===== src/rtl/host_mem_loader.sv =====
// Packs an incoming byte stream into masked 64-bit memory host writes, wrapping modulo NUM_BYTES.
// Define HOST_MEM_LOADER_VERIFY_EN to add a readback checksum pass (VERIFY state) after the load.
module host_mem_loader #(
    parameter int NUM_BYTES  = 2097152,
    parameter int DATA_WIDTH = 64,
    localparam int ADDR_WIDTH = $clog2(NUM_BYTES)
) (
    input  logic                  clk,
    input  logic                  rst_n,
    input  logic                  start,
    input  logic [ADDR_WIDTH-1:0] base_addr,
    input  logic                  in_valid,
    output logic                  in_ready,
    input  logic [7:0]            in_data,
    input  logic                  in_last,
    output logic [ADDR_WIDTH-1:0] hw_addr,
    output logic [DATA_WIDTH-1:0] hw_data,
    output logic [7:0]            hw_mask,
    output logic                  hw_en,
    output logic [ADDR_WIDTH-1:0] hr_addr,
    input  logic [DATA_WIDTH-1:0] hr_data,
    output logic                  busy,
    output logic                  done,
    output logic [ADDR_WIDTH:0]   byte_count,
    output logic                  verify_err
);

    // Handshake: a byte transfers on every rising edge where in_valid && in_ready;
    // in_ready is a function of state only (high exactly in LOAD), never of in_valid.
    typedef enum logic [2:0] {
        S_IDLE   = 3'd0,
        S_LOAD   = 3'd1,
        S_FLUSH  = 3'd2,
        S_VERIFY = 3'd3,
        S_DONE   = 3'd4
    } state_t;

    localparam logic [ADDR_WIDTH-1:0] LAST_ADDR = ADDR_WIDTH'(NUM_BYTES - 1);

    state_t                state_q;
    state_t                state_d;
    logic [ADDR_WIDTH-1:0] ptr_q;
    logic [ADDR_WIDTH-1:0] ptr_next;
    logic [DATA_WIDTH-1:0] acc_data_q;
    logic [DATA_WIDTH-1:0] merged_data;
    logic [7:0]            acc_mask_q;
    logic [7:0]            merged_mask;
    logic [2:0]            lane;
    logic                  accept;
    logic                  close_word;
    logic                  start_ok;
    logic                  rd_last;
    logic                  unused_hr;

    assign lane        = ptr_q[2:0];
    assign accept      = in_valid && in_ready;
    assign close_word  = accept && ((lane == 3'd7) || in_last);
    assign start_ok    = (state_q == S_IDLE) && start;
    assign ptr_next    = (ptr_q == LAST_ADDR) ? '0 : ptr_q + ADDR_WIDTH'(1);
    assign merged_data = acc_data_q | (DATA_WIDTH'(in_data) << {lane, 3'b000});
    assign merged_mask = acc_mask_q | (8'b1 << lane);

    always_ff @(posedge clk) begin
        if (!rst_n) begin
            state_q <= S_IDLE;
        end else begin
            state_q <= state_d;
        end
    end

    always_comb begin
        state_d  = state_q;
        in_ready = 1'b0;
        busy     = 1'b1;
        done     = 1'b0;
        case (state_q)
            S_IDLE: begin
                busy = 1'b0;
                if (start) begin
                    state_d = S_LOAD;
                end
            end
            S_LOAD: begin
                in_ready = 1'b1;
                if (accept && in_last) begin
                    state_d = S_FLUSH;
                end
            end
            S_FLUSH: begin
`ifdef HOST_MEM_LOADER_VERIFY_EN
                state_d = S_VERIFY;
`else
                state_d = S_DONE;
`endif
            end
            S_VERIFY: begin
                if (rd_last) begin
                    state_d = S_DONE;
                end
            end
            S_DONE: begin
                done    = 1'b1;
                state_d = S_IDLE;
            end
            default: begin
                state_d = S_IDLE;
            end
        endcase
    end

    // The accumulator only ever holds bytes in masked lanes, so unmasked lanes of hw_data stay 0.
    always_ff @(posedge clk) begin
        if (!rst_n) begin
            ptr_q      <= '0;
            acc_data_q <= '0;
            acc_mask_q <= '0;
            byte_count <= '0;
            hw_addr    <= '0;
            hw_data    <= '0;
            hw_mask    <= '0;
            hw_en      <= 1'b0;
        end else begin
            hw_en <= 1'b0;
            if (start_ok) begin
                ptr_q      <= base_addr;
                byte_count <= '0;
                acc_data_q <= '0;
                acc_mask_q <= '0;
            end
            if (accept) begin
                ptr_q      <= ptr_next;
                byte_count <= byte_count + (ADDR_WIDTH + 1)'(1);
                if (close_word) begin
                    hw_addr    <= {ptr_q[ADDR_WIDTH-1:3], 3'b000};
                    hw_data    <= merged_data;
                    hw_mask    <= merged_mask;
                    hw_en      <= 1'b1;
                    acc_data_q <= '0;
                    acc_mask_q <= '0;
                end else begin
                    acc_data_q <= merged_data;
                    acc_mask_q <= merged_mask;
                end
            end
        end
    end

`ifdef HOST_MEM_LOADER_VERIFY_EN
    logic [ADDR_WIDTH-1:0] base_q;
    logic [ADDR_WIDTH-1:0] rd_ptr_q;
    logic [ADDR_WIDTH:0]   rd_cnt_q;
    logic [15:0]           checksum_q;
    logic [15:0]           rd_sum_q;
    logic [15:0]           rd_sum_next;

    assign rd_last     = (rd_cnt_q == byte_count - (ADDR_WIDTH + 1)'(1));
    assign rd_sum_next = rd_sum_q + {8'h00, hr_data[7:0]};
    assign hr_addr     = (state_q == S_VERIFY) ? rd_ptr_q : '0;
    assign unused_hr   = ^hr_data[DATA_WIDTH-1:8];

    always_ff @(posedge clk) begin
        if (!rst_n) begin
            base_q     <= '0;
            rd_ptr_q   <= '0;
            rd_cnt_q   <= '0;
            checksum_q <= '0;
            rd_sum_q   <= '0;
            verify_err <= 1'b0;
        end else begin
            if (start_ok) begin
                base_q     <= base_addr;
                checksum_q <= '0;
                verify_err <= 1'b0;
            end
            if (accept) begin
                checksum_q <= checksum_q + {8'h00, in_data};
            end
            if (state_q == S_FLUSH) begin
                rd_ptr_q <= base_q;
                rd_cnt_q <= '0;
                rd_sum_q <= '0;
            end
            // The comparison lands on the edge into DONE so verify_err is valid with the done pulse.
            if (state_q == S_VERIFY) begin
                rd_ptr_q <= (rd_ptr_q == LAST_ADDR) ? '0 : rd_ptr_q + ADDR_WIDTH'(1);
                rd_cnt_q <= rd_cnt_q + (ADDR_WIDTH + 1)'(1);
                rd_sum_q <= rd_sum_next;
                if (rd_last) begin
                    verify_err <= (rd_sum_next != checksum_q);
                end
            end
        end
    end
`else
    assign rd_last    = 1'b0;
    assign hr_addr    = '0;
    assign verify_err = 1'b0;
    assign unused_hr  = ^hr_data;
`endif

endmodule


===== config.mk =====
export PLATFORM = asap7
export DESIGN_NAME = host_mem_loader
export DESIGN_NICKNAME = d
export VERILOG_FILES = /design/src/rtl/host_mem_loader.sv
export SDC_FILE = /design/constraint.sdc
export NUM_CORES = 1
export LEC_CHECK = 0
export BUFFER_PORTS_ARGS = -buffer_cell BUFx3_ASAP7_75t_R
export CORE_MARGIN = 0.5
export CORE_UTILIZATION = 50
export CORNER = TC
export CTS_BUF_LIST = BUFx4_ASAP7_75t_R
export CTS_CLUSTER_SIZE = 14
export DETAILED_ROUTE_END_ITERATION = 7
export PLACE_DENSITY = 0.75
export SYNTH_ARGS = -nofsm -noshare
export SYNTH_HDL_FRONTEND = slang
export SYNTH_SLANG_ARGS = --single-unit

===== constraint.sdc =====
# times in ps, capacitances in fF
create_clock -name clk -period 420 [get_ports clk]
set_clock_uncertainty 15 [all_clocks]
set_input_delay 0 -clock clk [delete_from_list [all_inputs] [get_ports clk]]
set_output_delay 0 -clock clk [all_outputs]
set_load 2 [all_outputs]

==> summary.txt, run 1 <==
CTS
  • Worst-path clk slew: 18 ps
  • Post-CTS sizing: 0
  • Clock tree buffer depth: 3
  • Htree depth: 2
  • CTS tree: done
  • Post-CTS Setup Bufs: 0
  • Hold Buf Count CTS: 144
  • Clock Latency Late Sink: 91 ps
  • Clk root buf: BUFx4
  • # clock sinks: about 210
  • Total CTS buffers: 38

Timing
  • Hold slack: just over 4 ps
  • Fin worst setup slack: 25.0 ps
  • Setup TNS: 0 ps
  • Worst slew pin tran: 169 ps
  • Final period utilization: 94.0%
  • Slew Limit Fails: 0
  • RSZ-0062 raised after global routing: false
  • Final hold violations: 0
  • Period minus WS final: between 300 and 400 ps
  • Slew margin rel.: a little under half
  • Max Fclk: 2530 MHz
  • # setup viols final: 0

Logic synthesis
  • Synth Instances: 1,133
  • Synth cell types: 33
  • Top_reg_cell synth: DFFHQNx1
  • Number of warnings issued by yosys: 1
  • Mapped Area: 137 µm²
  • Seq/Total Area, Yosys: about 45%
  • Mean Syn Cell Area: 0.121 µm²
  • Seq cells post-synth: 209
  • Async set or reset register ratio after synthesis: 0%

Setup path
  • Reg-to-Reg Start: state_q[2]
  • Slowest cell on crit path: DFFHQNx1
  • Critical Path Most Common Cell: BUFx2
  • Worst R2R End: ptr_q[18]
  • Reg2Reg Depth: 8
  • Crit Path Class: reg -> reg
  • Slowest stage delay, CP: 75 ps
  • Req. time, crit path: 490 ps
  • Arrival time at the worst endpoint: 465 ps
  • Startpoint types: flop
  • CP delay by family, top: simple AND/OR/NAND/NOR gates
  • Flop2flop setup slack: 25 ps
  • Crit-path max FO: 59
  • CP Capture Type: flop
  • Buf/Inv on CP: 4
  • CP Cell Sequence: INVx1, OR4x1, BUFx6f, AND2x2, AO32x1, BUFx2, AO32x2, BUFx2

Pwr
  • Leakage: roughly 170 nW
  • Internal power: 0.951 mW
  • Comb pwr share: 15.0%
  • Psw: 0.318 mW
  • Total power: 1.27 mW
  • Switching portion of total power: 25.1%
  • Max VDD drop: 3.87 mV
  • Pwr dens: roughly 7700 nW/µm²
  • Clock Power Share: 35.3%
  • Flop pwr share: 49.7%

Final layout
  • Final Non-Filler Cells: about 1,500
  • Area Growth Syn to Fin: 20.2%
  • N_diodes: 0
  • Share of cells above drive strength 1: 45.4%
  • Nets: between 1,000 and 1,500

Placement
  • Worst slack at placement: 70.8 ps
  • Inst Count DP: roughly 1,300
  • Port bufs: 149
  • Final HPWL DP: 1770 µm
  • GPL Wtd Cong: 0.556

Floorplan
  • Row count: 61
  • Die width: 17.5 µm
  • # IOs: between 200 and 250
  • Die Span Y: 17.5 µm
  • Initial Util: 50.5%
  • Placeable Area: 271 µm²
  • Die area: 308 µm²

Run status
  • Outcome: complete, no violations

Drt
  • M2 WL: 1090 µm
  • Initial DRC Count: 266
  • DRC Markers: 0
  • Via density: around 6.9
  • M4 routed WL: 330 µm
  • First-pass detailed-route iteration total: 4
  • Post-Route WL: 2930 µm
  • DR WL M3: between 1000 and 1500 µm
  • WL/cell: 1.90 µm
  • Routed vias: approximately 11,000
  • Antenna Nets Post-Route: 0

GRT
  • Vias in the first global route: 9,529
  • Largest net degree at the start of global routing: 121
  • Total grt overflow: 0
  • GRT Util Overall: 11.2%
  • Global-route wire length before repair: 4530 µm

Worst hold path
  • Hold EP: ptr_q[1]
  • Min-delay worst type: in -> reg
  • Hold path depth: 7
  • Hold path startpoint: base_addr[1]

Run
  • Maxcap violations: 0
## placed cells by master, fill, tap and decap left out, types with 16 or more instances in the layout
cell type / Yosys / final
INVx1: 219 / 219
DFFHQNx1: 209 / 209
BUFx3: 2 / 158
BUFx2: 102 / 147
AO21x1: 131 / 131
OA211x2: 99 / 99
AND2x2: 78 / 78
OR3x1: 56 / 56
BUFx4: 0 / 56
OR2x2: 54 / 54
AND3x1: 37 / 37
OA21x2: 37 / 37
TIELOx1: 1 / 25
NOR2x1: 17 / 17
AO32x1: 16 / 16
## power by group through the flow
stage	clock network [mW]	registers [mW]	logic [mW]
floorplan	0	0.649	0.128
global placement	0	0.651	0.160
detailed placement	0	0.651	0.161
CTS	0.451	0.630	0.189
global route	0.473	0.630	0.199
finish	0.448	0.631	0.191
## logic make-up after synthesis
| kind of cell | Yosys count | share of synthesized area (%) |
|---|---|---|
| buffers and inverters | 326 | 12.9 |
| AND/OR/NAND/NOR | 289 | 19.0 |
| XOR/XNOR | 3 | 0.362 |
| AO/OA/AOI/OAI | 305 | 23.2 |
| flip-flops | 209 | 44.5 |
| other | 1 | 0.0319 |
## area by class of cell
cell class                 count  area (µm²)
clock buffer                  56        5.72
clock inverter                 5       0.306
fill                        1412         107
inverter                     219        9.58
multi-input combinational    597        58.3
sequential                   209        60.9
tap                          122        3.56
tie                           25        1.09
timing repair buffer         309        25.1
## synthesized netlist by cell type (3+ instances only)
| cell type | count | area, µm² |
|---|---|---|
| AND2x2 | 78 | 6.82 |
| AND3x1 | 37 | 3.24 |
| AND4x1 | 7 | 0.714 |
| AO21x1 | 131 | 11.5 |
| AO32x1 | 16 | 1.87 |
| AOI211x1 | 4 | 0.700 |
| AOI21x1 | 3 | 0.350 |
| BUFx2 | 102 | 7.44 |
| BUFx6f | 3 | 0.437 |
| DFFHQNx1 | 209 | 60.9 |
| INVx1 | 219 | 9.58 |
| NAND2x1 | 12 | 1.05 |
| NOR2x1 | 17 | 1.49 |
| OA211x2 | 99 | 11.5 |
| OA21x2 | 37 | 3.78 |
| OAI21x1 | 8 | 0.933 |
| OR2x2 | 54 | 4.72 |
| OR3x1 | 56 | 4.90 |
| OR4x1 | 14 | 1.43 |
| OR5x1 | 9 | 1.05 |
## how the worst max path moves through the flow
| stage | to | slack [ps] | from | cells past startpoint |
|---|---|---|---|---|
| 2_1_floorplan | byte_count[11] | 100 | byte_count[2] | 6 |
| 3_3_place_gp | ptr_q[6] | 73 | state_q[0] | 6 |
| 3_5_place_dp | ptr_q[6] | 71 | state_q[0] | 6 |
| 4_1_cts | ptr_q[18] | 36 | state_q[2] | 8 |
| 5_1_grt | ptr_q[18] | 19 | state_q[2] | 8 |
| 6_report | ptr_q[18] | 25 | state_q[2] | 8 |
## worst min-delay path, stage by stage
cell and delay, ps:
BUFx2 16, BUFx3 16, BUFx2 17, AO32x1 18
BUFx2 18, OA21x2 22, BUFx2 18
## metal layers
| layer | share of wire, % | GRT usage [%] | vias to the layer above |
|---|---|---|---|
| M1 | - | - | 4219 |
| M2 | 37 | 26.6 | 5589 |
| M3 | 48 | 22.4 | 707 |
| M4 | 11 | 3.08 | 164 |
| M5 | 3.5 | 2.93 | 4 |
| M6 | 0.034 | 0 | 0 |
| M7 | 0 | 0 | - |
## sequential cells by signal (all words and copies together), names as in the netlist
signal / cells
hw_mask: 8
hw_addr: 18
hw_data: 64
hw_en: 1
state_q: 3
acc_mask_q: 8
acc_data_q: 64
ptr_q: 21
byte_count: 22
## per-stage QoR
step / instance area, µm² / utilization [%]
6_report: 165 / 60.7
5_1_grt: 165 / 60.7
4_1_cts: 164 / 60.6
3_5_place_dp: 148 / 54.5
3_3_place_gp: 148 / 54.5
2_1_floorplan: 138 / -
No activity file was read; power rests on OpenSTA's default activity.
==> inputs of run 2 (changes only) <==
--- a/config.mk
+++ b/config.mk
@@ -6,6 +6,7 @@
 export NUM_CORES = 1
 export LEC_CHECK = 0
 export BUFFER_PORTS_ARGS = -buffer_cell BUFx3_ASAP7_75t_R
+export CORE_ASPECT_RATIO = 1.25
 export CORE_MARGIN = 0.5
 export CORE_UTILIZATION = 50
 export CORNER = TC
==> run 2 against run 1 <==
Core utilization increased by 0.18 points. Cell area about the same. Worst setup slack improved by 6.2 ps. Register-to-register slack improved by 6 ps. Combinational power about the same. Clock power decreased by 3%. First-iteration DRC count decreased by 30%. Sequential share of layout area about the same.
==> summary.txt, run 2 (synthesis gave the netlist of run 1 again) <==
Placement
  • GPL Wtd Cong: 0.535 (was 0.556)
  • Worst slack at placement: 47.9 ps (was 70.8 ps)
  • DP Area: 148 µm² (about the same)
  • Final HPWL DP: 1810 µm (was 1770 µm)
  • Port bufs: 149 (unchanged)

Setup path
  • Slowest stage delay, CP: 84 ps (was 75 ps)
  • Slowest cell on crit path: DFFHQNx1 (unchanged)
  • Crit-path max FO: 11 (was 59)
  • CP Cell Sequence: OR5x1, OR4x1, OA21x2, AO21x1, BUFx2, OA211x2, BUFx2 (was INVx1, OR4x1, BUFx6f, AND2x2, AO32x1, BUFx2, AO32x2, BUFx2)
  • Startpoint types: flop (unchanged)
  • Req. time, crit path: 492 ps (was 490 ps)
  • CP Capture Type: flop (unchanged)
  • Arrival time at the worst endpoint: 461 ps (was 465 ps)
  • Flop2flop setup slack: 31 ps (was 25 ps)
  • Critical Path Most Common Cell: BUFx2 (unchanged)
  • Crit Path Class: reg -> reg (unchanged)

Floorplan
  • Die Span Y: 19.5 µm (was 17.5 µm)
  • Die area: 308 µm² (about the same)
  • Placeable Area: 271 µm² (about the same)
  • Initial Util: 50.6% (was 50.5%)
  • # IOs: 239 (unchanged)
  • Row count: 68 (was 61)
  • Die width: 15.8 µm (was 17.5 µm)

Drt
  • Antenna Nets Post-Route: 0 (unchanged)
  • WL/cell: 1.85 µm (was 1.90 µm)
  • DR WL M3: 1450 µm (was 1400 µm)
  • M4 routed WL: 282 µm (was 330 µm)
  • Post-Route WL: 2880 µm (was 2930 µm)
  • First-pass detailed-route iteration total: 4 (unchanged)
  • Initial DRC Count: 187 (was 266)
  • Routed vias: 10,600 (was 10,700)
  • DRC Markers: 0 (unchanged)
  • M2 WL: 1040 µm (was 1090 µm)
  • Via density: 6.80 (was 6.93)

Final layout
  • Commonest non-fill, non-tap cell in the layout: INVx1 (unchanged)
  • Final core occ: 60.9% (was 60.7%)
  • Share of cells above drive strength 1: 45.4% (unchanged)
  • N_diodes: 0 (unchanged)
  • Most frequent cells in the layout: INVx1 (219), DFFHQNx1 (209), BUFx3 (158) (unchanged)
  • Top Registers: acc_data_q (64), hw_data (64), byte_count (22) (unchanged)
  • Nets: 1,495 (was 1,497)
  • Area Growth Syn to Fin: 20.3% (was 20.2%)
  • Design Area, Final: 165 µm² (about the same)

Pwr
  • Psw: 0.323 mW (was 0.318 mW)
  • Leakage: 174 nW (about the same)
  • Pwr dens: 7610 nW/µm² (was 7710 nW/µm²)
  • Comb pwr share: 15.0% (about the same)
  • Switching portion of total power: 25.7% (was 25.1%)
  • Max VDD drop: 2.25 mV (was 3.87 mV)
  • Flop pwr share: 50.2% (was 49.7%)
  • Clock Power Share: 34.7% (was 35.3%)
  • Internal power: 0.931 mW (was 0.951 mW)
  • Total power: 1.25 mW (was 1.27 mW)

CTS
  • Clock Latency Late Sink: 92 ps (was 91 ps)
  • # clock sinks: 209 (unchanged)
  • Post-CTS Setup Bufs: 0 (unchanged)
  • Worst-path clk slew: 18 ps (about the same)
  • Clock tree buffer depth: 3 (unchanged)
  • Total CTS buffers: 36 (was 38)
  • Htree depth: 2 (unchanged)
  • Clk root buf: BUFx4 (unchanged)
  • CTS tree: done (unchanged)

GRT
  • GRT Util Overall: 11.1% (was 11.2%)
  • Vias in the first global route: 9,724 (was 9,529)
  • Global-route wire length before repair: 4570 µm (was 4530 µm)
  • Total grt overflow: 0 (unchanged)
  • Largest net degree at the start of global routing: 94 (was 121)

Run status
  • Outcome: complete, no violations (unchanged)

Timing
  • Final hold violations: 0 (unchanged)
  • Slew Limit Fails: 0 (unchanged)
  • Final period utilization: 92.6% (was 94.0%)
  • Period minus WS final: 389 ps (was 395 ps)
  • Fin worst setup slack: 31.2 ps (was 25.0 ps)
  • Setup TNS: 0 ps (unchanged)
  • # setup viols final: 0 (unchanged)
  • RSZ-0062 raised after global routing: false (unchanged)
  • Max Fclk: 2570 MHz (was 2530 MHz)
  • Slew margin rel.: 53.2% (was 47.2%)
  • Worst slew pin tran: 150 ps (was 169 ps)

Run
  • Maxcap violations: 0 (unchanged)

Worst hold path
  • Min-delay worst type: in -> reg (unchanged)
-- run 2: cell types whose count changed in the layout (fill, tap and decap cells not counted) --
| cell | before | now |
|---|---|---|
| BUFx6f | 4 | 3 |
| BUFx4 | 56 | 51 |
| BUFx2 | 147 | 148 |
| INVx2 | 4 | 9 |
-- run 2: power groups by stage --
stage	clock, mW	sequential, mW	combinational [mW]
CTS	0.438	0.630	0.187
floorplan	0	0.649	0.128
detailed placement	0	0.652	0.159
global route	0.462	0.630	0.197
finish	0.436	0.630	0.188
global placement	0	0.652	0.158
-- run 2: critical path: cells and delay by family, from the launching register on --
kind,cells,cell delay [ps]
AO/OA/AOI/OAI,3,98
buffers and inverters,2,39
flip-flops,1,84
AND/OR/NAND/NOR,2,148
-- run 2: worst paths after layout --
| kind | from | end | cells past startpoint |
|---|---|---|---|
| hold reg to reg | acc_data_q[57] | acc_data_q[57] | 2 |
| hold / removal | base_addr[14] | ptr_q[14] | 7 |
| setup reg to reg | ptr_q[2] | ptr_q[12] | 7 |
| setup / recovery | ptr_q[2] | ptr_q[12] | 7 |
-- run 2: layout make-up --
type	count	area (µm²)
well taps	136	3.97
tie cells	25	1.09
flip-flops and latches	209	60.9
clock inverters	10	0.598
inverters	219	9.58
repair buffers	309	25.0
clock buffers	51	5.21
fillers	1452	106
multi-input cells	597	58.3
-- run 2: what timing repair did --
action,4_1_cts,5_1_grt
endpoints found under the setup margin,0,0
hold endpoints to repair,178,3
hold buffers,145,3
resized for setup,0,0
-- run 2: per-stage QoR --
stage / hold WS (ps) / cells
3_3_place_gp: 24.3 / 1347
2_1_floorplan: 3.32 / 1157
5_1_grt: 0.155 / 1556
6_report: 4.21 / 1556
3_5_place_dp: 24.6 / 1347
4_1_cts: 0.0771 / 1553
-- run 2: routing by layer --
layer | vias to the layer above | GRT usage [%] | part of all wire, %
M1 | 4216 | - | -
M2 | 5573 | 24.9 | 36
M3 | 648 | 23.4 | 50
M4 | 145 | 2.64 | 9.8
M5 | 0 | 3.02 | 3.6
M6 | 0 | 0 | 0
M7 | - | 0 | 0
